<file path="src/rtl/bus_arbiter.sv">
`default_nettype none
// ============================================================================
//  Module      : bus_arbiter
//  Description : Two-master bus arbiter and master-side mux. Grants the shared
//                bus round-robin on contention and bounds how long one master
//                may keep the bus while the other is waiting.
//  Ports       : clk, reset_n (async, active-low)
//                m0_req/m0_wr/m0_addr/m0_dout  - master 0 request side
//                m1_req/m1_wr/m1_addr/m1_dout  - master 1 request side
//                m0_grant/m1_grant             - registered, one-hot or zero
//                bus_valid/bus_wr/bus_addr/bus_wdata - muxed bus to decoder
//  Revision    : 1.0  initial release
// ============================================================================
module bus_arbiter #(
    parameter int ADDR_W   = 16,
    parameter int DATA_W   = 32,
    parameter int MAX_HOLD = 8
) (
    input  logic              clk,
    input  logic              reset_n,
    input  logic              m0_req,
    input  logic              m0_wr,
    input  logic [ADDR_W-1:0] m0_addr,
    input  logic [DATA_W-1:0] m0_dout,
    input  logic              m1_req,
    input  logic              m1_wr,
    input  logic [ADDR_W-1:0] m1_addr,
    input  logic [DATA_W-1:0] m1_dout,
    output logic              m0_grant,
    output logic              m1_grant,
    output logic              bus_valid,
    output logic              bus_wr,
    output logic [ADDR_W-1:0] bus_addr,
    output logic [DATA_W-1:0] bus_wdata
);

    // A zero-width counter is not legal, so MAX_HOLD=0 still gets one bit;
    // the counter simply never moves in that configuration.
    localparam int HOLD_W     = (MAX_HOLD > 0) ? $clog2(MAX_HOLD + 1) : 1;
    localparam int HOLD_LIM_I = (MAX_HOLD > 0) ? (MAX_HOLD - 1) : 0;
    localparam logic [HOLD_W-1:0] HOLD_LIM   = HOLD_W'(HOLD_LIM_I);
    localparam bit                PREEMPT_EN = (MAX_HOLD != 0);

    typedef enum logic [1:0] {
        IDLE   = 2'd0,
        GNT_M0 = 2'd1,
        GNT_M1 = 2'd2
    } state_t;

    state_t            state, state_nxt;
    logic              last_owner, last_owner_nxt;   // 0 = M0, 1 = M1
    logic [HOLD_W-1:0] hold_cnt, hold_cnt_nxt;
    logic              own_req, other_req, hold_expired;

    always_ff @(posedge clk or negedge reset_n) begin
        if (!reset_n) begin
            state      <= IDLE;
            last_owner <= 1'b1;   // M1 "last" so M0 wins the first tie
            hold_cnt   <= '0;
        end else begin
            state      <= state_nxt;
            last_owner <= last_owner_nxt;
            hold_cnt   <= hold_cnt_nxt;
        end
    end

    always_comb begin
        state_nxt      = state;
        last_owner_nxt = last_owner;
        hold_cnt_nxt   = '0;
        own_req        = (state == GNT_M1) ? m1_req : m0_req;
        other_req      = (state == GNT_M1) ? m0_req : m1_req;
        hold_expired   = PREEMPT_EN && (hold_cnt == HOLD_LIM);

        case (state)
            IDLE: begin
                if (m0_req && m1_req)
                    state_nxt = last_owner ? GNT_M0 : GNT_M1;
                else if (m0_req)
                    state_nxt = GNT_M0;
                else if (m1_req)
                    state_nxt = GNT_M1;
            end
            GNT_M0: begin
                if (!own_req)
                    state_nxt = other_req ? GNT_M1 : IDLE;
                else if (other_req && hold_expired)
                    state_nxt = GNT_M1;
            end
            GNT_M1: begin
                if (!own_req)
                    state_nxt = other_req ? GNT_M0 : IDLE;
                else if (other_req && hold_expired)
                    state_nxt = GNT_M0;
            end
            default: state_nxt = IDLE;
        endcase

        // Only an actual entry into a grant state moves the round-robin pointer.
        if (state_nxt != state) begin
            if (state_nxt == GNT_M0)
                last_owner_nxt = 1'b0;
            else if (state_nxt == GNT_M1)
                last_owner_nxt = 1'b1;
        end

        // Counts contested cycles of the current owner; saturates at the limit.
        if (state_nxt == state && state != IDLE && other_req) begin
            if (hold_cnt != HOLD_LIM)
                hold_cnt_nxt = hold_cnt + HOLD_W'(1);
            else
                hold_cnt_nxt = hold_cnt;
        end
    end

    assign m0_grant  = (state == GNT_M0);
    assign m1_grant  = (state == GNT_M1);
    assign bus_valid = m0_grant | m1_grant;

    // IDLE drives zeros; slaves must qualify with bus_valid.
    always_comb begin
        bus_wr    = 1'b0;
        bus_addr  = '0;
        bus_wdata = '0;
        if (state == GNT_M0) begin
            bus_wr    = m0_wr;
            bus_addr  = m0_addr;
            bus_wdata = m0_dout;
        end else if (state == GNT_M1) begin
            bus_wr    = m1_wr;
            bus_addr  = m1_addr;
            bus_wdata = m1_dout;
        end
    end

endmodule
`default_nettype wire
</file>
<file path="config.mk">
export PLATFORM = ihp-sg13g2
export DESIGN_NAME = bus_arbiter
export DESIGN_NICKNAME = d
export VERILOG_FILES = /design/src/rtl/bus_arbiter.sv
export SDC_FILE = /design/constraint.sdc
export NUM_CORES = 1
export LEC_CHECK = 0
export BUFFER_PORTS_ARGS = -buffer_cell sg13g2_buf_2
export CAP_MARGIN = 20
export CORE_ASPECT_RATIO = 1.2
export CORE_MARGIN = 20
export CORE_UTILIZATION = 30
export CTS_BUF_LIST = sg13g2_buf_4
export DETAILED_ROUTE_END_ITERATION = 7
export PLACE_DENSITY = 0.8
export SLEW_MARGIN = 20
export SYNTH_ARGS = -nofsm -noshare
export SYNTH_HDL_FRONTEND = slang
export SYNTH_SLANG_ARGS = --single-unit
</file>
<file path="constraint.sdc">
create_clock -name clk -period 0.85 [get_ports clk]
set_input_delay 0.085 -clock clk [delete_from_list [all_inputs] [get_ports clk]]
set_output_delay 0.085 -clock clk [all_outputs]
set_load 0.02 [all_outputs]
</file>
# [Word-level counts from Yosys, hierarchy flattened]
# Cells that the tools add are included.
# W data, S select, Z words.
[totals] register_bits=7 in_bits=102 out_inout_bits=52 word_cells=45
[op_classes] addsub=1 eq_ne=9 n_mux=23 bitwise=1 reduce_logical=8
[ops] cell="$mux W32" count=2
[ops] cell="$mux W16" count=2
[ops] cell="$mux W2" count=9
[ops] cell="$mux W4" count=2
[ops] cell="$mux W1" count=7
[ops] cell="$pmux W2 S3" count=1
[ops] cell="$add A4 B1 Y4 const B" count=1
[ops] cell="$eq A2 B1 Y1 const B" count=2
[ops] cell="$eq A2 B2 Y1 const B" count=2
[ops] cell="$eq A4 B3 Y1 const B" count=1
[ops] cell="$logic_and A1 B1 Y1" count=4
[ops] cell="$ne A4 B3 Y1 const B" count=1
[ops] cell="$reduce_bool A2 Y1" count=2
[ops] cell="$eq A2 B2 Y1" count=1
[ops] cell="$logic_not A2 Y1" count=1
[ops] cell="$ne A2 B1 Y1 const B" count=1
[ops] cell="$ne A2 B2 Y1" count=1
[ops] cell="$reduce_and A2 Y1" count=1
[ops] cell="$or A1 B1 Y1" count=1

# [Depth between registers and ports, before layout]
# Gate-level depths: netlist of run 1.
[depth] ltp_word=10 ltp_mapped=6 ltp_nobuf=4

# [Worst setup path after synthesis of run 1]
# No wires, ideal clock.
[synth_timing] path_type="reg-to-reg" start="register state[0]" end="register hold_cnt[1]" setup_time_ns=0.123 t_arrival_ns=0.786 t_required_ns=0.727 setup_slack_ns=-0.059 stages_incl_launch_ff=7 path_buffers=2 period_less_slack_ns=0.909 cell_sequence="dfrbpq_1 > buf_8 > nor2b_1 > buf_2 > or2_1 > nand3_1 > nor2_1"
[synth_between] elab_chain_len=10 word_cells_on_any_way=22 classes_between="eq/ne (4); mux (13); reduce/logical (5)"
[synth_rtl] element="start, declared" line="50" text="state_t state, state_nxt;"
[synth_rtl] element="start signal, assigned" line="61" text="state <= state_nxt;"
[synth_rtl] element="$eq A2 B2 Y1" line="71, 72, 75"
[synth_rtl] element="$mux W1" line="72" text="other_req = (state == GNT_M1) ? m0_req : m1_req;"
[synth_rtl] element="$logic_and A1 B1 Y1" line="87, 93"
[synth_rtl] element="$mux W2 (on tied branches)" line="93, 87"
[synth_rtl] element="$mux W2 (on tied branches)" line="91, 85"
[synth_rtl] element="$pmux W2 S3" line="75" text="case (state)"
[synth_rtl] element="$eq A2 B2 Y1" line="108" text="if (state_nxt == state && state != IDLE && other_req) begin"
[synth_rtl] element="$logic_and A1 B1 Y1" line="108"
[synth_rtl] element="$logic_and A1 B1 Y1 (*)" line="108"
[synth_rtl] element="$mux W4 (*)" line="108"
[synth_rtl] element="via hold_cnt_nxt[1]" line="52" text="logic [HOLD_W-1:0] hold_cnt, hold_cnt_nxt;"
[synth_rtl] element="end signal, assigned" line="63" text="hold_cnt <= hold_cnt_nxt;"
[synth_rtl] element="end, declared" line="52"
# The timed path passes the listed nets; every way through them passes the cells marked *.
# A chain may end at the register's enable or synchronous reset.

# [Worst setup path in the final report of run 1]
[layout_timing] start="register state[0]" end="output port bus_addr[12]"
[layout_between] elab_chain_len=3 word_cells_on_any_way=4 classes_between="eq/ne (2); mux (2)"
[layout_rtl] element="$eq A2 B2 Y1" line="129" text="end else if (state == GNT_M1) begin"
[layout_rtl] element="$mux W16" line="129"
[layout_rtl] element="$mux W16 (*)" line="125" text="if (state == GNT_M0) begin"
[layout_rtl] element="end, declared" line="33" text="output logic [ADDR_W-1:0] bus_addr,"
# Every way passes the cells marked *; elsewhere a longest branch is shown, timed or not.

==> impl_metrics.yaml, run 1 <==
cells_and_area:
  stdcell_area_um2: 3963
  fillCellCount: 213
  area_growth_pct: 144.0
  drive_above_1_share: 0.5801
  finalNetCount: 434
  final_core_util: 0.7856
  diodes: 0
setup_path:
  cp_common_cell: "buf_8"
  cp.arrival_ns: 1.05
  critical_path_class: "reg2out"
  crit_path_end_kind: "output port"
  crit_buf_inv: 5
  cpPeakStageDelay_ns: 0.18
  crit_required_ns: 0.76
  worstPathMaxFanout: 8
  crit_family: "buffers and inverters"
  cp_slowest_cell: "dfrbpq_2"
  cp_cell_sequence: "buf_1, nor2b_2, buf_8, buf_8, a22oi_1, inv_1, buf_8"
  cp.depth: 7
  cp-start-kind: "flop"
  reg2regPathDepth: 7
detailed_routing:
  antenna_left: 0
  drt-vias-per-instance: 5.435
  drtIter0Drc: 82
  metal3_length_um: 4117
  drtPass1Iterations: 4
  metal2_length_um: 5114
  vias: 1799
  drc: 0
  wl_metal4_um: 641
  routed_wirelength_um: 9873
  wl_per_cell_um: 29.83
synth:
  netlist_area_um2: 1624
  yosys.area.top_type: "a22oi_1"
  synth.top_cell.area_share: 0.3344
  synthTopCellsByCount: "a22oi_1, inv_1, buf_2, dfrbpq_1, nor2_1"
  synth.distinct_cells: 20
  syn_nets: 256
  yosysWarnings: 1
  synth.ff_latch_count: 7
  netlist_top_cells_area: "a22oi_1, dfrbpq_1, inv_1"
  ys_chip_area_um2: 1622
  avgSynthCellArea_um2: 10.54
  ys.flop_type: "dfrbpq_1"
  syn-instance-count: 154
  yosysSeqAreaShare: 0.2114
sta:
  timing.final.ws_setup_ns: -0.2838
  drv_slew: 0
  min_period_ns: 1.134
  finClkSkew_ns: 0.001290
  min_period_over_period: 1.334
  setup_violations: 57
  tightest_slew_ns: 0.1627
  relSlewSlack: 0.9351
  max_freq_mhz: 882.0
  drv_fanout: 0
  hold_viol: 0
  rsz0062_at_grt: "true"
power:
  pwr-share-clk: 0.085
  cellLeakagePower_nw: 123.9
  peakVddDrop_mv: 5.076
  p_comb_frac: 0.714
  p_sw_uw: 896.0
  p_sw_frac: 0.3522
  p_seq_frac: 0.201
  powerDensity_nw_per_um2: 642.1
  p_int_mw: 1.648
placement:
  numPortBuffers: 153
  dpl_cell_area_um2: 3255
  place.gp.congestion: 0.6662
  dp_hpwl_um: 7642
flow_run:
  max_cap_violations: 0
clock_network:
  path_clk_slew_ns: 0.04
  clkSinkCount: 7
  cts_made_buffers: 3
  cts_max_level: 1
  cts_tree: "done"
  root_buffer: "buf_4"
  clock_path_buffers: 2
  clk_latency_ns: 0.16
min_path:
  hp-class: "in2reg"
  hold_depth: 2
die:
  num_rows: 20
  die-height_um: 120.6
  start_util: 0.3219
  io_pins: 154
  die_area_um2: 12920
  die_x_um: 107.2
  core_um2: 5044
  tapCellCount: 0
run_status:
  violations: "setup timing"
  run_status: "finished with violations"
global_route:
  grt_pass1_wl_um: 13020
  grt_pass1_vias: 1664
  antenna_found_initial: 0
  grt-ovfl-total: 0
  grt_max_degree: 9
  grt_usage: 0.09908
-- layout make-up --
| cell class | instances | area [um2] | share of cell area |
|---|---|---|---|
| multi-input cells | 83 | 881.8 | 0.2225 |
| inverters | 50 | 275.8 | 0.06960 |
| clock buffers | 3 | 43.55 | 0.01099 |
| repair buffers | 187 | 2410 | 0.6081 |
| flip-flops and latches | 7 | 346.6 | 0.08745 |
| clock inverters | 1 | 5.443 | 0.001374 |
-- layout by cell type (no fill, tap or decap), types with 3 or more instances in the layout --
cell type / synthesis / layout
buf_2: 8 / 133
nand3_1: 5 / 5
nand2_1: 3 / 3
buf_4: 0 / 6
nor2_1: 7 / 3
a22oi_1: 50 / 50
buf_8: 2 / 39
nor2_2: 0 / 4
buf_1: 4 / 8
buf_16: 0 / 4
inv_1: 50 / 49
dfrbpq_1: 7 / 5
-- power by group through the flow --
stage | registers, mW | clock network (mW) | logic, mW
6_report | 0.512 | 0.216 | 1.82
2_1_floorplan | 0.510 | 0 | 0.640
4_1_cts | 0.511 | 0.222 | 1.66
3_5_place_dp | 0.513 | 0 | 1.30
5_1_grt | 0.516 | 0.241 | 1.91
3_3_place_gp | 0.511 | 0 | 1.29
-- sequential cells by signal (all words and copies together), names as in the netlist --
name / flops
state: 2
last_owner: 1
hold_cnt: 4
-- worst paths after layout --
path | from | endpoint | slack, ns
min in group asynchronous | reset_n | last_owner$_DFFE_PN1P_ | 0.17
max | state[0]$_DFF_PN0_ | bus_addr[12] | -0.28
max in group asynchronous | reset_n | hold_cnt[0]$_DFF_PN0_ | 0.66
min | m0_req | state[0]$_DFF_PN0_ | 0.14
min reg2reg | hold_cnt[3]$_DFF_PN0_ | hold_cnt[3]$_DFF_PN0_ | 0.31
max reg2reg | state[0]$_DFF_PN0_ | hold_cnt[2]$_DFF_PN0_ | -0.16
-- cells by family after synthesis --
family | Yosys count | synth area share
simple gates | 26 | 0.1409
xor+xnor | 2 | 0.01790
flops | 7 | 0.2114
compound gates | 55 | 0.3702
buf+inv | 64 | 0.2595
-- metrics by stage --
step                      cells  TNS [ns]  hold WS, ns  power [mW]  worst slack (ns)
after floorplan             154   -0.1448       0.1672       1.150          -0.03620
after global placement      321   -0.9369       0.2904       1.799          -0.04845
after detailed placement    321    -2.366       0.2947       1.818          -0.08116
after CTS                   330    -8.790       0.1328       2.393           -0.1901
after global routing        331    -12.99       0.1336       2.663           -0.3315
final                       331    -10.67       0.1428       2.544           -0.2838
-- layer usage --
| layer | GRT usage | share of wire | vias to the layer above |
|---|---|---|---|
| Metal5 | 0 | 0 | - |
| Metal1 | - | - | 885 |
| Metal4 | 0.005673 | 0.065 | 0 |
| Metal3 | 0.1498 | 0.42 | 99 |
| Metal2 | 0.2534 | 0.52 | 815 |
-- what timing repair did --
action	in CTS	in global routing
setup buffers	5	2
hold buffers	0	0
pin swaps	13	7
setup endpoints to repair	56	58
resized for setup	43	20
Note: power is estimated with default switching activity, not from simulation.
==> inputs of run 2 (changes only) <==
--- a/config.mk
+++ b/config.mk
@@ -13,6 +13,7 @@
 export CTS_BUF_LIST = sg13g2_buf_4
 export DETAILED_ROUTE_END_ITERATION = 7
 export PLACE_DENSITY = 0.8
+export REMOVE_ABC_BUFFERS = 1
 export SLEW_MARGIN = 20
 export SYNTH_ARGS = -nofsm -noshare
 export SYNTH_HDL_FRONTEND = slang
==> impl_metrics.yaml, run 2 (same netlist as run 1, synthesis figures left out) <==
clock_network:
  cts_max_level: 1
  clk_latency_ns: 0.16
  cts_tree: "done"
  clkSinkCount: 7
  cts_made_buffers: 3
  path_clk_slew_ns: 0.03
  cts_hold_buf: 0
  root_buffer: "buf_4"
  clock_path_buffers: 2
setup_path:
  worstPathMaxFanout: 7
  crit_buf_inv: 5
  cp_cell_sequence: "nor2b_2, buf_8, buf_8, buf_1, a22oi_1, inv_1, buf_8"
  reg2regPathDepth: 6
  crit_path_end_kind: "output port"
  cp.depth: 7
  cp-start-kind: "flop"
  cp_slowest_cell: "dfrbpq_2"
  cp.arrival_ns: 1.01
  crit_required_ns: 0.76
  crit_family: "buffers and inverters"
  cp_common_cell: "buf_8"
  critical_path_class: "reg2out"
  cpPeakStageDelay_ns: 0.20
detailed_routing:
  drt-vias-per-instance: 5.874
  drc: 0
  routed_wirelength_um: 11270
  drtPass1Iterations: 4
  drtIter0Drc: 155
  antenna_left: 0
  wl_per_cell_um: 33.84
  vias: 1956
power:
  cellLeakagePower_nw: 130.8
  p_seq_frac: 0.199
  p_sw_frac: 0.3706
  powerDensity_nw_per_um2: 654.6
  peakVddDrop_mv: 11.15
  p_sw_uw: 959.6
  p_comb_frac: 0.718
  pwr-share-clk: 0.083
  p_int_mw: 1.630
die:
  start_util: 0.3219
  die_area_um2: 12920
  die-height_um: 120.6
  tapCellCount: 0
  core_um2: 5044
  io_pins: 154
  num_rows: 20
  die_x_um: 107.2
run_status:
  run_status: "finished with violations"
  violations: "setup timing"
cells_and_area:
  fin_cells: 333
  area_growth_pct: 143.6
  regMostFlops: "hold_cnt"
  finalNetCount: 436
  largest_register_ffs: 4
  final_core_util: 0.7842
  drive_above_1_share: 0.5766
  layout_commonest_cell: "buf_2"
  reg.largest.list: "hold_cnt (4), state (2), last_owner (1)"
  stdcell_area_um2: 3955
  layout_common_cells: "buf_2, a22oi_1, inv_1, buf_8, buf_1"
  diodes: 0
global_route:
  antenna_found_initial: 0
  grt_usage: 0.1059
  grt_pass1_wl_um: 14030
  grt_pass1_vias: 1795
  grt_max_degree: 9
  grt-ovfl-total: 0
placement:
  numPortBuffers: 153
  dp_hpwl_um: 7686
  place.gp.congestion: 0.6664
  dp.cells: 320
  pre_cts_ws_ns: -0.07478
  dpl_cell_area_um2: 3215
sta:
  drv_fanout: 0
  tightest_slew_ns: 0.1608
  min_period_ns: 1.091
  min_period_over_period: 1.284
  hold_viol: 0
  setup_violations: 56
  max_freq_mhz: 916.6
  rsz0062_at_grt: "true"
  timing.final.ws_setup_ns: -0.2410
  relSlewSlack: 0.9359
  finClkSkew_ns: 0.001401
  drv_slew: 0
flow_run:
  max_cap_violations: 0
min_path:
  hold_depth: 2
  hp-class: "in2reg"
[run 2: changes by cell type in the layout (fill, tap and decap cells not counted), moves of 3 or more]
cell	delta
buf_4	-3
nor2_2	-3
buf_1	+7
inv_1	-7
inv_2	+7
nor2_1	+3
[run 2: per-stage QoR]
step	hold WS (ns)	TNS (ns)	power [mW]
global route	0.1429	-12.47	2.693
detailed placement	0.2989	-2.223	1.792
global placement	0.2822	-0.2377	1.772
CTS	0.1359	-8.037	2.355
finish	0.1438	-9.384	2.589
floorplan	0.1672	-55.64	1.097
[run 2: area by class of cell]
type,count,area [um2]
Fill cell,174,1089
Inverter,50,288.5
Sequential cell,7,348.4
Clock buffer,3,43.55
Clock inverter,1,5.443
Multi-Input combinational cell,83,870.9
Timing Repair Buffer,189,2399
[run 2: path summary, 6_finish.rpt]
path	startpoint	end	slack, ns
min in group asynchronous	reset_n	hold_cnt[2]$_DFF_PN0_	0.17
max in group asynchronous	reset_n	state[1]$_DFF_PN0_	0.66
worst max register to register	state[1]$_DFF_PN0_	hold_cnt[3]$_DFF_PN0_	-0.13
worst min-delay path	m0_req	state[1]$_DFF_PN0_	0.14
worst min register to register	hold_cnt[3]$_DFF_PN0_	hold_cnt[3]$_DFF_PN0_	0.33
worst max-delay path	state[0]$_DFF_PN0_	bus_addr[7]	-0.24
[run 2: power by group through the flow]
| stage | Combinational, mW | Clock (mW) | Sequential (mW) |
|---|---|---|---|
| floorplan | 0.578 | 0 | 0.519 |
| global placement | 1.26 | 0 | 0.512 |
| detailed placement | 1.28 | 0 | 0.514 |
| CTS | 1.62 | 0.223 | 0.513 |
| global route | 1.93 | 0.241 | 0.517 |
| finish | 1.86 | 0.215 | 0.515 |
[run 2: per-layer routing]
| metal | up-vias | wire (um) | global-route usage |
|---|---|---|---|
| Metal5 | - | 24 | 0 |
| Metal4 | 3 | 933 | 0.004160 |
| Metal3 | 164 | 5118 | 0.1783 |
| Metal2 | 906 | 5194 | 0.2492 |
| Metal1 | 883 | - | - |
[run 2: timing repair]
action	4_1_cts	5_1_grt
setup buffers	6	6
setup endpoints to repair	56	59
gates resized for setup	37	25
pin swaps	18	15
[run 2: worst register-to-register path, stage delays in order, from the launching register on]
cell and delay (ns):
dfrbpq_1 0.21, nor2b_2 0.15, buf_1 0.09, buf_1 0.07
or2_1 0.09, nand3_1 0.17, nor2_1 0.08
==> inputs of run 3 (changes only) <==
--- a/config.mk
+++ b/config.mk
@@ -5,6 +5,7 @@
 export SDC_FILE = /design/constraint.sdc
 export NUM_CORES = 1
 export LEC_CHECK = 0
+export ABC_CLOCK_PERIOD_IN_PS = 850
 export BUFFER_PORTS_ARGS = -buffer_cell sg13g2_buf_2
 export CAP_MARGIN = 20
 export CORE_ASPECT_RATIO = 1.2
@@ -14,6 +15,7 @@
 export DETAILED_ROUTE_END_ITERATION = 7
 export PLACE_DENSITY = 0.8
 export REMOVE_ABC_BUFFERS = 1
+export SKIP_CTS_REPAIR_TIMING = 1
 export SLEW_MARGIN = 20
 export SYNTH_ARGS = -nofsm -noshare
 export SYNTH_HDL_FRONTEND = slang
==> impl_metrics.yaml, run 3 (same netlist as run 1, synthesis figures left out) <==
sta:
  max_freq_mhz: 937.4
  timing.final.ws_setup_ns: -0.2168
  setup_violations: 56
  min_period_over_period: 1.255
  min_period_ns: 1.067
  holdWs_ns: 0.1370
  drv_slew: 0
  rsz0062_at_grt: "true"
  finClkSkew_ns: 0.0006099
  hold_viol: 0
  relSlewSlack: 0.9396
  tightest_slew_ns: 0.1515
  drv_fanout: 0
power:
  cellLeakagePower_nw: 132.8
  p_seq_frac: 0.220
  powerDensity_nw_per_um2: 634.9
  p_sw_uw: 868.9
  pwr-share-clk: 0.095
  p_total_mw: 2.332
  peakVddDrop_mv: 9.784
  p_int_mw: 1.463
  p_sw_frac: 0.3727
  p_comb_frac: 0.684
cells_and_area:
  layout_common_cells: "buf_2, a22oi_1, inv_1, buf_8, buf_1"
  drive_above_1_share: 0.5515
  layout_commonest_cell: "buf_2"
  finalNetCount: 433
  reg.largest.list: "hold_cnt (4), state (2), last_owner (1)"
  area_growth_pct: 126.1
  fillCellCount: 218
  final_core_util: 0.7281
  diodes: 0
  largest_register_ffs: 4
  regMostFlops: "hold_cnt"
min_path:
  hold_depth: 2
  hp-class: "in2reg"
setup_path:
  cp.arrival_ns: 0.98
  cp-start-kind: "flop"
  crit_required_ns: 0.76
  crit_path_end_kind: "output port"
  rrSetupSlack_ns: -0.04
  reg2regPathDepth: 6
  worstPathMaxFanout: 8
  critical_path_class: "reg2out"
detailed_routing:
  drtPass1Iterations: 4
  drt-vias-per-instance: 5.436
  antenna_left: 0
  routed_wirelength_um: 9724
  wl_per_cell_um: 29.47
  drtIter0Drc: 76
  vias: 1794
  drc: 0
clock_network:
  clock_path_buffers: 2
  cts_tree: "done"
  cts_made_buffers: 3
  root_buffer: "buf_4"
  clkSinkCount: 7
  path_clk_slew_ns: 0.04
  clk_latency_ns: 0.17
  cts_max_level: 1
global_route:
  grt_max_degree: 9
  grt_pass1_vias: 1639
  grt_pass1_wl_um: 11950
  top_usage_layer: "Metal2"
  antenna_found_initial: 0
  gr-usage-metal3: 0.1649
  metal2_usage: 0.2008
  grt-ovfl-total: 0
  grt_usage: 0.09067
  use_metal4: 0
flow_run:
  max_cap_violations: 0
placement:
  place.gp.congestion: 0.6664
  numPortBuffers: 153
  dp_hpwl_um: 7686
die:
  num_rows: 20
  die-height_um: 120.6
  die_area_um2: 12920
  core_um2: 5044
  tapCellCount: 0
  io_pins: 154
  start_util: 0.3219
  die_x_um: 107.2
run_status:
  violations: "setup timing"
  run_status: "finished with violations"
run 3: cell types whose count changed in the layout (fill, tap and decap cells not counted), sizes merged:
cell,before,now
buf,192,189
run 3: path summary, 6_finish.rpt:
| check | endpoint | startpoint |
|---|---|---|
| worst max-delay path | bus_addr[2] | state[0]$_DFF_PN0_ |
| worst max register to register | hold_cnt[3]$_DFF_PN0_ | state[0]$_DFF_PN0_ |
| worst min register to register | hold_cnt[3]$_DFF_PN0_ | hold_cnt[3]$_DFF_PN0_ |
| min in group asynchronous | hold_cnt[2]$_DFF_PN0_ | reset_n |
| worst min-delay path | state[1]$_DFF_PN0_ | m0_req |
| max in group asynchronous | state[0]$_DFF_PN0_ | reset_n |
run 3: per-layer routing:
metal	vias to the layer above	routed length, um
Metal4	4	518
Metal5	-	45
Metal1	879	-
Metal2	802	4555
Metal3	109	4605
run 3: metrics by stage:
stage	setup TNS (ns)	area [um2]	setup slack, ns	std cells
2_1_floorplan	-55.64	1475	-1.217	140
3_3_place_gp	-0.2377	3215	-0.04241	320
3_5_place_dp	-2.223	3215	-0.07478	320
4_1_cts	-12.82	3264	-0.2768	324
5_1_grt	-12.63	3672	-0.2751	330
6_report	-8.813	3672	-0.2168	330
run 3: area by class of cell:
| type | instances | area (um2) | area share |
|---|---|---|---|
| clock buffers | 3 | 43.55 | 0.01186 |
| clock inverters | 1 | 5.443 | 0.001482 |
| inverters | 50 | 275.8 | 0.07510 |
| multi-input cells | 83 | 870.9 | 0.2372 |
| flip-flops and latches | 7 | 348.4 | 0.09486 |
| repair buffers | 186 | 2128 | 0.5795 |
run 3: critical path, cell delays in order, from the launching register on:
cell,delay (ns)
dfrbpq_2,0.20
nor2b_2,0.16
buf_8,0.12
buf_2,0.10
a22oi_1,0.09
inv_1,0.05
buf_2,0.10
run 3: power by group through the flow:
stage               clock, mW  sequential, mW  combinational [mW]
floorplan                   0           0.519               0.578
global placement            0           0.512                1.26
detailed placement          0           0.514                1.28
CTS                     0.223           0.511                1.28
global route            0.248           0.516                1.68
finish                  0.222           0.514                1.60
